`src/rtl/mem_port_arbiter.sv`:
```
// Unified memory port arbiter: IF fetch vs MEM load/store, one access in flight.
// Data side wins ties unless fetch has waited MAX_DGRANTS data grants.
module mem_port_arbiter #(
  parameter int XLEN        = 64,
  parameter int MAX_DGRANTS = 4
) (
  input  logic            clk,
  input  logic            rst,
  input  logic            if_req,
  input  logic [XLEN-1:0] if_addr,
  output logic [31:0]     if_rdata,
  output logic            if_done,
  input  logic            d_req,
  input  logic            d_we,
  input  logic [XLEN-1:0] d_addr,
  input  logic [XLEN-1:0] d_wdata,
  input  logic [7:0]      d_wstrb,
  output logic [XLEN-1:0] d_rdata,
  output logic            d_done,
  output logic            m_valid,
  input  logic            m_ready,
  output logic            m_we,
  output logic [XLEN-1:0] m_addr,
  output logic [XLEN-1:0] m_wdata,
  output logic [7:0]      m_wstrb,
  input  logic            m_rvalid,
  input  logic [XLEN-1:0] m_rdata
);

  localparam int CW = $clog2(MAX_DGRANTS + 1);
  localparam logic [CW-1:0] MAX_CNT = CW'(MAX_DGRANTS);

  typedef enum logic [1:0] {
    IDLE,
    REQ,
    WAIT_R,
    DONE
  } state_t;

  state_t          state;
  state_t          state_nx;
  logic            own_d;
  logic            own_d_nx;
  logic [CW-1:0]   starve_cnt;
  logic [CW-1:0]   starve_nx;
  logic            grant;
  logic            grant_d;
  logic            capture;
  logic            fetch_due;

  logic            we_q;
  logic [XLEN-1:0] addr_q;
  logic [XLEN-1:0] wdata_q;
  logic [7:0]      wstrb_q;
  logic            unused_lo;

  assign unused_lo = ^addr_q[1:0];
  assign fetch_due = if_req && (starve_cnt == MAX_CNT);

  assign m_valid = (state == REQ);
  assign m_we    = we_q;
  assign m_addr  = {addr_q[XLEN-1:3], 3'b000};
  assign m_wdata = wdata_q;
  assign m_wstrb = wstrb_q;

  always_comb begin
    state_nx  = state;
    own_d_nx  = own_d;
    starve_nx = starve_cnt;
    grant     = 1'b0;
    grant_d   = 1'b0;
    capture   = 1'b0;
    unique case (state)
      IDLE: begin
        if (!if_req) starve_nx = '0;
        if (d_req || if_req) begin
          grant    = 1'b1;
          grant_d  = d_req && !fetch_due;
          own_d_nx = grant_d;
          state_nx = REQ;
          if (!grant_d) begin
            starve_nx = '0;
          end else if (if_req && starve_cnt != MAX_CNT) begin
            starve_nx = starve_cnt + 1'b1;
          end
        end
      end
      REQ: begin
        if (m_ready) begin
          if (we_q) begin
            state_nx = DONE;
          end else if (m_rvalid) begin
            capture  = 1'b1;
            state_nx = DONE;
          end else begin
            state_nx = WAIT_R;
          end
        end
      end
      WAIT_R: begin
        if (m_rvalid) begin
          capture  = 1'b1;
          state_nx = DONE;
        end
      end
      DONE: begin
        state_nx = IDLE;
      end
      default: begin
        state_nx = IDLE;
      end
    endcase
  end

  always_ff @(posedge clk) begin
    if (rst) begin
      state      <= IDLE;
      own_d      <= 1'b0;
      starve_cnt <= '0;
      we_q       <= 1'b0;
      addr_q     <= '0;
      wdata_q    <= '0;
      wstrb_q    <= 8'h00;
      if_rdata   <= '0;
      d_rdata    <= '0;
      if_done    <= 1'b0;
      d_done     <= 1'b0;
    end else begin
      state      <= state_nx;
      own_d      <= own_d_nx;
      starve_cnt <= starve_nx;
      if (grant) begin
        we_q    <= grant_d && d_we;
        addr_q  <= grant_d ? d_addr : if_addr;
        wdata_q <= grant_d ? d_wdata : '0;
        wstrb_q <= (grant_d && d_we) ? d_wstrb : 8'h00;
      end
      if (capture) begin
        if (own_d) begin
          d_rdata <= m_rdata;
        end else begin
          if_rdata <= addr_q[2] ? m_rdata[63:32]
                                : m_rdata[31:0];
        end
      end
      // Pulses line up with the DONE state cycle.
      if_done <= (state_nx == DONE) && !own_d;
      d_done  <= (state_nx == DONE) && own_d;
    end
  end

endmodule

```
`config.mk`:
```
export PLATFORM = ihp-sg13g2
export DESIGN_NAME = mem_port_arbiter
export DESIGN_NICKNAME = d
export VERILOG_FILES = /design/src/rtl/mem_port_arbiter.sv
export SDC_FILE = /design/constraint.sdc
export NUM_CORES = 1
export LEC_CHECK = 0
export BUFFER_PORTS_ARGS = -buffer_cell sg13g2_buf_4
export CORE_MARGIN = 20
export CORE_UTILIZATION = 45
export CTS_CLUSTER_SIZE = 4
export DETAILED_ROUTE_END_ITERATION = 8
export GPL_ROUTABILITY_DRIVEN = 0
export HOLD_SLACK_MARGIN = 0.08
export PLACE_DENSITY = 0.76
export SYNTH_ARGS = -nofsm -noshare
export SYNTH_HDL_FRONTEND = slang
export SYNTH_SLANG_ARGS = --single-unit
```
`constraint.sdc`:
```
create_clock -name clk -period 2.8 [get_ports clk]
set_input_delay 0.28 -clock clk [delete_from_list [all_inputs] [get_ports clk]]
set_output_delay 0.28 -clock clk [all_outputs]
set_load 0.01 [all_outputs]
```
==> results.json, run 1 <==
{
  "layout.cell_area.non_filler_um2": 36100,
  "cell_occurring_most_often_along_the_worst_timing_path": "buf_1",
  "insertion_delay_ps": 390,
  "cts_tree": "done",
  "min-delay-path-class": "primary input to flop",
  "worst_path_max_delay_cell": "dfrbpq_1",
  "insertedDiodeCount": 0,
  "layout-drive-gt1-share": 0.266,
  "cp.required_ps": 3030,
  "post-cts-setup-buffer-count": 0,
  "yosysMostFrequentCell": "dfrbpq_1",
  "routed_wl_mm": 71.3,
  "synth_warnings": 1,
  "post-route-min-period_ps": 1780,
  "critPathLaunchType": "flop",
  "detailedPlacementHpwl_mm": 54.6,
  "violated_checks": "max-fanout violations",
  "layout-area-overhead-vs-synth_pct": 58.0,
  "clock_tree.root_cell": "buf_8",
  "post_synth_main_area_contributors": "dfrbpq_1 (51%), mux2_1 (7.6%), a21oi_1 (6.8%)",
  "io_buffers": 499,
  "coreArea_um2": 49300,
  "first_global_vias": 13100,
  "synth-seq-cells": 239,
  "hold_violations": 0,
  "largest_net_degree_at_the_start_of_global_routing": 17,
  "dpl.cell_count": 2067,
  "post_dp_cell_area_um2": 31200,
  "drv.max_cap_violation_count": 0,
  "timing.final.max_slew_violations": 0,
  "seq_area_frac_synth": 0.513,
  "ant_nets": 0,
  "synth_cells": 1344,
  "detail_route.first_pass.iterations": 5,
  "power_leakage_nw": 1200,
  "crit_family": "buffers and inverters",
  "drv_fanout": 1,
  "crit_path_end_kind": "flop",
  "power-per-cell-area_nw_per_um2": 332,
  "grt_antenna_before_repair": 0,
  "irDropWorstVdd_v": 0.00725,
  "floorplan.initialDensity": 0.463,
  "timing.clock.skew_ps": 10.4,
  "wl_per_cell_um": 32.1,
  "mappedNetlistArea_um2": 22800,
  "die_h_um": 265,
  "detail_route.iter0.violations": 795,
  "clock_tree.htree_level_count": 4,
  "fp.dieArea_um2": 70300,
  "grt_setup_unrepaired": "no",
  "grt.total_usage": 0.129,
  "status": "finished, violations left",
  "resized_after_cts": 0,
  "vias_post_dr": 12700,
  "via_per_instance_ratio": 5.72,
  "cts_hold_buffers": 69,
  "post-route-drc-count": 0,
  "synthDominantCellAreaShare": 0.513,
  "fillerInstances": 2003,
  "layout.nets": 2488,
  "die_width_um": 265,
  "clock_sinks": 239,
  "taps": 0,
  "setup_viol": 0,
  "tightest_slew_ps": 736,
  "grt_remaining_overflow": 0,
  "slew_headroom": 0.707,
  "finalSetupTns_ps": 0,
  "path_clk_slew_ps": 20,
  "netlist-cell-type-count": 29,
  "synth_flop_cell": "dfrbpq_1",
  "grt_pass1_wl_mm": 102,
  "core.rowCount": 58,
  "syn_avg_cell_area_um2": 17.0,
  "crit_type": "flop to flop",
  "crit_arrival_ps": 2010,
  "cp_num_buf_inv": 4,
  "cts_made_buffers": 77,
  "synth_top_area_cell": "dfrbpq_1",
  "crit_path_max_fanout": 8,
  "clock_buffer_depth": 3,
  "min_period_over_period": 0.636,
  "netlist_top_cells_count": "dfrbpq_1 (239), a21oi_1 (170), buf_1 (137)",
  "finish.cell_count_without_fillers": 2220,
  "num_io_pins": 507,
  "crit_chain": "nor2_2 -> buf_1 -> nand2_1 -> buf_1 -> buf_1 -> buf_1 -> nand2_1 -> a21oi_1",
  "peak_freq_mhz": 562,
  "highest_cell_delay_on_the_worst_timing_path_ps": 260
}
-- cell families (layout without fill, tap and decap cells) --
group / count (synthesis) / in the layout / share of synthesized area
compound gates: 180 / 180 / 0.0725
buf+inv: 207 / 843 / 0.0865
flops: 239 / 239 / 0.513
mux: 96 / 96 / 0.0763
other cells: 2 / 242 / 0.000636
simple gates: 620 / 620 / 0.251
-- metal layers --
metal,up-vias,global-route usage,wire [um]
Metal1,6294,-,-
Metal4,7,0.00852,3040
Metal3,403,0.208,32700
Metal2,5989,0.311,35500
Metal5,-,0,33
-- layout make-up --
cell class	instances	area, um^2	area share
flip-flops and latches	239	11700	0.325
repair buffers	758	9790	0.272
multi-input cells	896	9120	0.253
clock buffers	81	3650	0.101
tie cells	242	1760	0.0487
inverters	3	16.3	0.000453
clock inverters	1	5.44	0.000151
-- through the flow --
| stage | util | hold WS (ps) | setup WS, ps | total power (W) |
|---|---|---|---|---|
| 2_1_floorplan | - | 284 | 1600 | 0.00564 |
| 3_3_place_gp | 0.634 | 283 | 990 | 0.00622 |
| 3_5_place_dp | 0.634 | 287 | 962 | 0.00624 |
| 4_1_cts | 0.731 | 80.4 | 1070 | 0.0119 |
| 5_1_grt | 0.732 | 84.9 | 877 | 0.0123 |
| 6_report | 0.732 | 106 | 1020 | 0.0120 |
-- worst register-to-register path, delay by kind of cell (launching register included) --
family | cells | stage delay [ps]
AO/OA/AOI/OAI | 1 | 140
AND/OR/NAND/NOR | 3 | 360
flip-flops | 1 | 260
buffers and inverters | 4 | 880
-- power breakdown --
part / switching (W) / internal [W] / total (W)
clock network: 0.00149 / 0.00416 / 0.00565
registers: 0.0000901 / 0.00491 / 0.00500
logic: 0.000639 / 0.000683 / 0.00132
-- cell usage in the layout (no fill, tap or decap), types with 9 or more instances in the layout --
master and count:
nand4_1 9, buf_16 80, nor2b_1 134, nor3_1 126, nand3b_1 64, nor4_1 63
nand2_1 78, tiehi 239, buf_4 499, nor2_1 70, a21oi_1 170, mux2_1 96
buf_1 181, nand3_1 65, dlygate4sd3_1 71, dfrbpq_1 239
-- flip-flops by register name, indices dropped and copies added (netlist names) --
signal	count
d_rdata	64
m_wdata	64
addr_q	62
if_rdata	32
m_wstrb	8
starve_cnt	3
state	2
d_done	1
if_done	1
m_we	1
own_d	1
-- worst paths after layout --
kind,from,to,slack [ps],cells past startpoint
setup / recovery,state[1]$_SDFF_PP0_,m_wdata[4]$_SDFFE_PP0P_,1020,8
hold / removal,d_wstrb[0],m_wstrb[0]$_SDFFE_PP0P_,110,3
setup reg to reg,state[1]$_SDFF_PP0_,m_wdata[4]$_SDFFE_PP0P_,1020,8
hold reg to reg,if_rdata[7]$_SDFFE_PP0P_,if_rdata[7]$_SDFFE_PP0P_,290,2
Note: power is estimated with default switching activity, not from simulation.
==> run 2: changes to the inputs <==
clock period = 1.8 ns   (was 2.8 ns; I/O delays follow)
==> results.json, run 2 (synthesis gave the netlist of run 1 again) <==
{
  "status": "finished, violations left",
  "violated_checks": "max-fanout violations",
  "ff_latch_area_um2": 11700,
  "path_clk_slew_ps": 20,
  "post-route-min-period_ps": 1760,
  "min_period_over_period": 0.978,
  "cp.required_ps": 2060,
  "die_width_um": 265,
  "insertion_delay_ps": 390,
  "first_global_vias": 14400,
  "layout.nets": 2693,
  "layout.cell_area.non_filler_um2": 39300,
  "coreArea_um2": 49300,
  "timing.hold.worst_path_depth": 3,
  "utilization_after_layout": 0.797,
  "drv_fanout": 1,
  "post_dp_cell_area_um2": 31600,
  "slew_headroom": 0.852,
  "layout-drive-gt1-share": 0.261,
  "floorplan.initialDensity": 0.463,
  "crit_arrival_ps": 2020,
  "layout_common_cells": "buf_4 (502), dfrbpq_1 (239), tiehi (239), dlygate4sd3_1 (239), buf_1 (183)",
  "detail_route.first_pass.iterations": 5,
  "crit_chain": "nor2_2 -> buf_1 -> buf_2 -> buf_1 -> buf_2 -> nand3b_1 -> a21oi_1 -> nor4_1 -> dlygate4sd3_1",
  "drv.max_cap_violation_count": 0,
  "peak_freq_mhz": 568,
  "num_io_pins": 507,
  "tightest_slew_ps": 370,
  "crit_path_end_kind": "flop",
  "clock_tree.htree_level_count": 4,
  "power-per-cell-area_nw_per_um2": 486,
  "wl_per_cell_um": 33.1,
  "core.rowCount": 58,
  "clock_buffer_depth": 3,
  "ant_nets": 0,
  "hold_violations": 0,
  "irDropWorstVdd_v": 0.00826,
  "grt_pass1_wl_mm": 115,
  "detail_route.iter0.violations": 1116,
  "r2r_setup_slack_ps": 40,
  "crit_type": "flop to flop",
  "layout-area-overhead-vs-synth_pct": 72.0,
  "cts_tree": "done",
  "vias_post_dr": 14300,
  "timing.clock.skew_ps": 7.84,
  "timing.hold.worst_endpoint": "addr_q[2]$_SDFFE_PP0P_",
  "grt.total_usage": 0.146,
  "largest_net_degree_at_the_start_of_global_routing": 17,
  "setup_viol": 0,
  "taps": 0,
  "dpl.cell_count": 2097,
  "hold_crit_start": "d_addr[2]",
  "routed_wl_mm": 80.4,
  "cp_num_buf_inv": 5,
  "finish.cell_count_without_fillers": 2425,
  "via_per_instance_ratio": 5.90,
  "crit_path_max_fanout": 8,
  "critPathLaunchType": "flop",
  "grt_antenna_before_repair": 0,
  "power_leakage_nw": 1090,
  "grt_remaining_overflow": 0,
  "worst_path_max_delay_cell": "dlygate4sd3_1",
  "worst_r2r_startpoint": "state[1]$_SDFF_PP0_",
  "fp.dieArea_um2": 70300,
  "multiInputGateArea_um2": 9160,
  "insertedDiodeCount": 0,
  "die_h_um": 265,
  "cts_made_buffers": 77,
  "clock_sinks": 239,
  "commonest_non_fill_non_tap_cell_in_the_layout": "buf_4",
  "min-delay-path-class": "primary input to flop",
  "detailedPlacementHpwl_mm": 55.2,
  "crit-reg2reg-capture": "addr_q[28]$_SDFFE_PP0P_",
  "highest_cell_delay_on_the_worst_timing_path_ps": 420,
  "post-route-drc-count": 0,
  "crit_family": "buffers and inverters",
  "worst-r2r-cell-count": 9,
  "clock_tree.root_cell": "buf_8",
  "timing.final.max_slew_violations": 0,
  "io_buffers": 499,
  "fillerInstances": 1680
}
## run 2: layout make-up
class                      count  share of cell area
timing repair buffer         963               0.330
sequential                   239               0.298
multi-input combinational    896               0.233
clock buffer                  81              0.0930
tie                          242              0.0447
inverter                       3            0.000416
clock inverter                 1            0.000139
## run 2: metal layers
metal   wire, um  up-vias  GRT usage
Metal2     39400     6816      0.364
Metal3     34800      772      0.222
Metal1         -     6715          -
Metal5        36        -          0
Metal4      6080        8     0.0138
## run 2: worst reg2reg max path, delay by kind of cell, from the launching register on
family	cells	stage delay, ps
compound gates	1	100
buf+inv	5	970
flops	1	240
simple gates	3	320
## run 2: where the power goes
group / switching [W] / internal [W] / total [W]
logic: 0.00113 / 0.00136 / 0.00249
registers: 0.000148 / 0.00764 / 0.00778
clock network: 0.00235 / 0.00647 / 0.00882
## run 2: what timing repair did
action / CTS / global route
setup endpoints to repair: 0 / 32
setup buffers: 0 / 7
hold buffers: 237 / 2
endpoints found under the hold margin: 199 / 2
resized for setup: 0 / 26
## run 2: how the worst max path moves through the flow
| stage | start | to | slack, ps | cells past startpoint |
|---|---|---|---|---|
| 4_1_cts | state[1]$_SDFF_PP0_ | addr_q[8]$_SDFFE_PP0P_ | 10 | 8 |
| 6_report | state[1]$_SDFF_PP0_ | addr_q[28]$_SDFFE_PP0P_ | 40 | 9 |
| 5_1_grt | state[1]$_SDFF_PP0_ | addr_q[28]$_SDFFE_PP0P_ | -20 | 8 |
| 3_3_place_gp | m_ready | d_rdata[55]$_SDFFE_PP0P_ | 280 | 7 |
| 3_5_place_dp | m_ready | d_rdata[55]$_SDFFE_PP0P_ | 250 | 7 |
| 2_1_floorplan | state[0]$_SDFF_PP0_ | d_rdata[0]$_SDFFE_PP0P_ | 620 | 8 |
## run 2: through the flow
| stage | power (W) | TNS (ps) | setup slack (ps) | hold slack [ps] |
|---|---|---|---|---|
| finish | 0.0191 | 0 | 40.4 | 102 |
| global placement | 0.00972 | 0 | 279 | 282 |
| detailed placement | 0.00976 | 0 | 249 | 286 |
| global route | 0.0195 | -32.6 | -18.6 | 88.3 |
| floorplan | 0.00877 | 0 | 619 | 284 |
| CTS | 0.0189 | 0 | 10.9 | 80.8 |
==> run 3: changes to the inputs <==
CORE_UTILIZATION = 51   (was 45)
PLACE_DENSITY = 0.84   (was 0.76)
clock period = 1.95 ns   (was 1.8 ns; I/O delays follow)
==> results.json, run 3 (synthesis gave the netlist of run 1 again) <==
{
  "worst-r2r-cell-count": 8,
  "dr_wl_metal4_mm": 16.4,
  "crit_path_end_kind": "flop",
  "floorplan.initialDensity": 0.520,
  "min_period_over_period": 1.05,
  "detail_route.first_pass.iterations": 5,
  "coreArea_um2": 43900,
  "cts_tree": "done",
  "hold_violations": 0,
  "layout_setup_ws_ps": -101,
  "setup_viol": 4,
  "detail_route.iter0.violations": 2213,
  "r2r_setup_slack_ps": -100,
  "path_clk_slew_ps": 20,
  "utilization_after_layout": 0.883,
  "timing.hold.worst_endpoint": "addr_q[12]$_SDFFE_PP0P_",
  "layout-drive-gt1-share": 0.258,
  "io_buffers": 499,
  "cts_made_buffers": 77,
  "route.layer.metal2.wl_mm": 44.8,
  "die_h_um": 252,
  "irDropWorstVdd_v": 0.00821,
  "taps": 0,
  "drv_fanout": 1,
  "largest_net_degree_at_the_start_of_global_routing": 17,
  "insertedDiodeCount": 0,
  "wl_per_cell_um": 42.4,
  "timing.clock.skew_ps": 11.3,
  "clock_sinks": 239,
  "routed_wl_mm": 102,
  "tightest_slew_ps": 308,
  "fp.dieArea_um2": 63300,
  "grt_pass1_wl_mm": 134,
  "crit_type": "flop to flop",
  "layout.cell_area.non_filler_um2": 38800,
  "commonest_non_fill_non_tap_cell_in_the_layout": "buf_4",
  "grt_remaining_overflow": 0,
  "crit_arrival_ps": 2320,
  "cp.required_ps": 2220,
  "post_dp_cell_area_um2": 31400,
  "hold_crit_start": "if_addr[12]",
  "clock_tree.htree_level_count": 4,
  "worst_r2r_startpoint": "starve_cnt[1]$_SDFFE_PP0P_",
  "power_leakage_nw": 828,
  "power-per-cell-area_nw_per_um2": 464,
  "detail_route_metal3_wl_mm": 39.8,
  "post-route-drc-count": 0,
  "die_width_um": 252,
  "grt.total_usage": 0.194,
  "status": "finished, violations left",
  "via_per_instance_ratio": 6.90,
  "grt_antenna_before_repair": 0,
  "timing.final.max_slew_violations": 0,
  "clock_buffer_depth": 3,
  "violated_checks": "max-fanout violations, negative setup slack",
  "core.rowCount": 55,
  "layout_common_cells": "buf_4 (501), dfrbpq_1 (239), tiehi (239)",
  "layout.nets": 2663,
  "layout-area-overhead-vs-synth_pct": 69.9,
  "peak_freq_mhz": 488,
  "slew_headroom": 0.877,
  "post-route-min-period_ps": 2050,
  "num_io_pins": 507,
  "timing.hold.worst_path_depth": 4,
  "crit_path_max_fanout": 8,
  "drv.max_cap_violation_count": 0,
  "detailedPlacementHpwl_mm": 54.6,
  "ant_nets": 0,
  "first_global_vias": 15300,
  "crit-reg2reg-capture": "addr_q[6]$_SDFFE_PP0P_",
  "critPathLaunchType": "flop",
  "insertion_delay_ps": 390,
  "clock_tree.root_cell": "buf_8",
  "vias_post_dr": 16500,
  "min-delay-path-class": "primary input to flop"
}
[run 3: area by class of cell]
cell class / instances / area (um^2)
timing repair buffer: 933 / 12500
tie: 242 / 1760
fill: 1033 / 5130
inverter: 3 / 16.3
sequential: 239 / 11700
multi-input combinational: 896 / 9130
clock buffer: 81 / 3650
clock inverter: 1 / 5.44
[run 3: repair_timing]
action,CTS,global route
hold buffers,221,4
gates resized for setup,0,24
hold endpoints to repair,190,4
setup endpoints to repair,0,27
setup buffers,0,5
[run 3: worst max-delay path, cell delays in order (launching register included)]
cell,delay [ps]
dfrbpq_1,260
nor2b_1,110
nand3b_1,90
buf_2,120
buf_1,200
buf_1,230
a21oi_1,190
nor4_1,280
dlygate4sd3_1,470
[run 3: power breakdown]
| part | internal [W] | switching, W | total (W) |
|---|---|---|---|
| Clock | 0.00598 | 0.00238 | 0.00836 |
| Sequential | 0.00705 | 0.000178 | 0.00723 |
| Combinational | 0.00120 | 0.00119 | 0.00239 |
[run 3: stage by stage]
step	hold WS [ps]	setup TNS, ps	power [W]	setup WS (ps)	cells
3_3_place_gp	282	0	0.00892	446	2083
2_1_floorplan	284	0	0.00810	769	1584
6_report	101	-167	0.0180	-101	2395
3_5_place_dp	287	0	0.00897	344	2083
4_1_cts	80.1	0	0.0174	37.8	2386
5_1_grt	71.2	-248	0.0183	-104	2395
[run 3: worst max path at each step]
stage / start / to / depth (start not counted)
after global placement: m_ready / d_rdata[23]$_SDFFE_PP0P_ / 7
after detailed placement: state[1]$_SDFF_PP0_ / addr_q[26]$_SDFFE_PP0P_ / 7
after CTS: state[1]$_SDFF_PP0_ / addr_q[30]$_SDFFE_PP0P_ / 8
after global routing: state[1]$_SDFF_PP0_ / addr_q[21]$_SDFFE_PP0P_ / 9
after floorplan: state[0]$_SDFF_PP0_ / d_rdata[0]$_SDFFE_PP0P_ / 8
final: starve_cnt[1]$_SDFFE_PP0P_ / addr_q[6]$_SDFFE_PP0P_ / 8
[run 3: routing by layer]
metal | part of all wire | global-route usage
Metal2 | 0.44 | 0.494
Metal4 | 0.16 | 0.0407
Metal3 | 0.39 | 0.270
Metal5 | 0.0058 | 0.000443
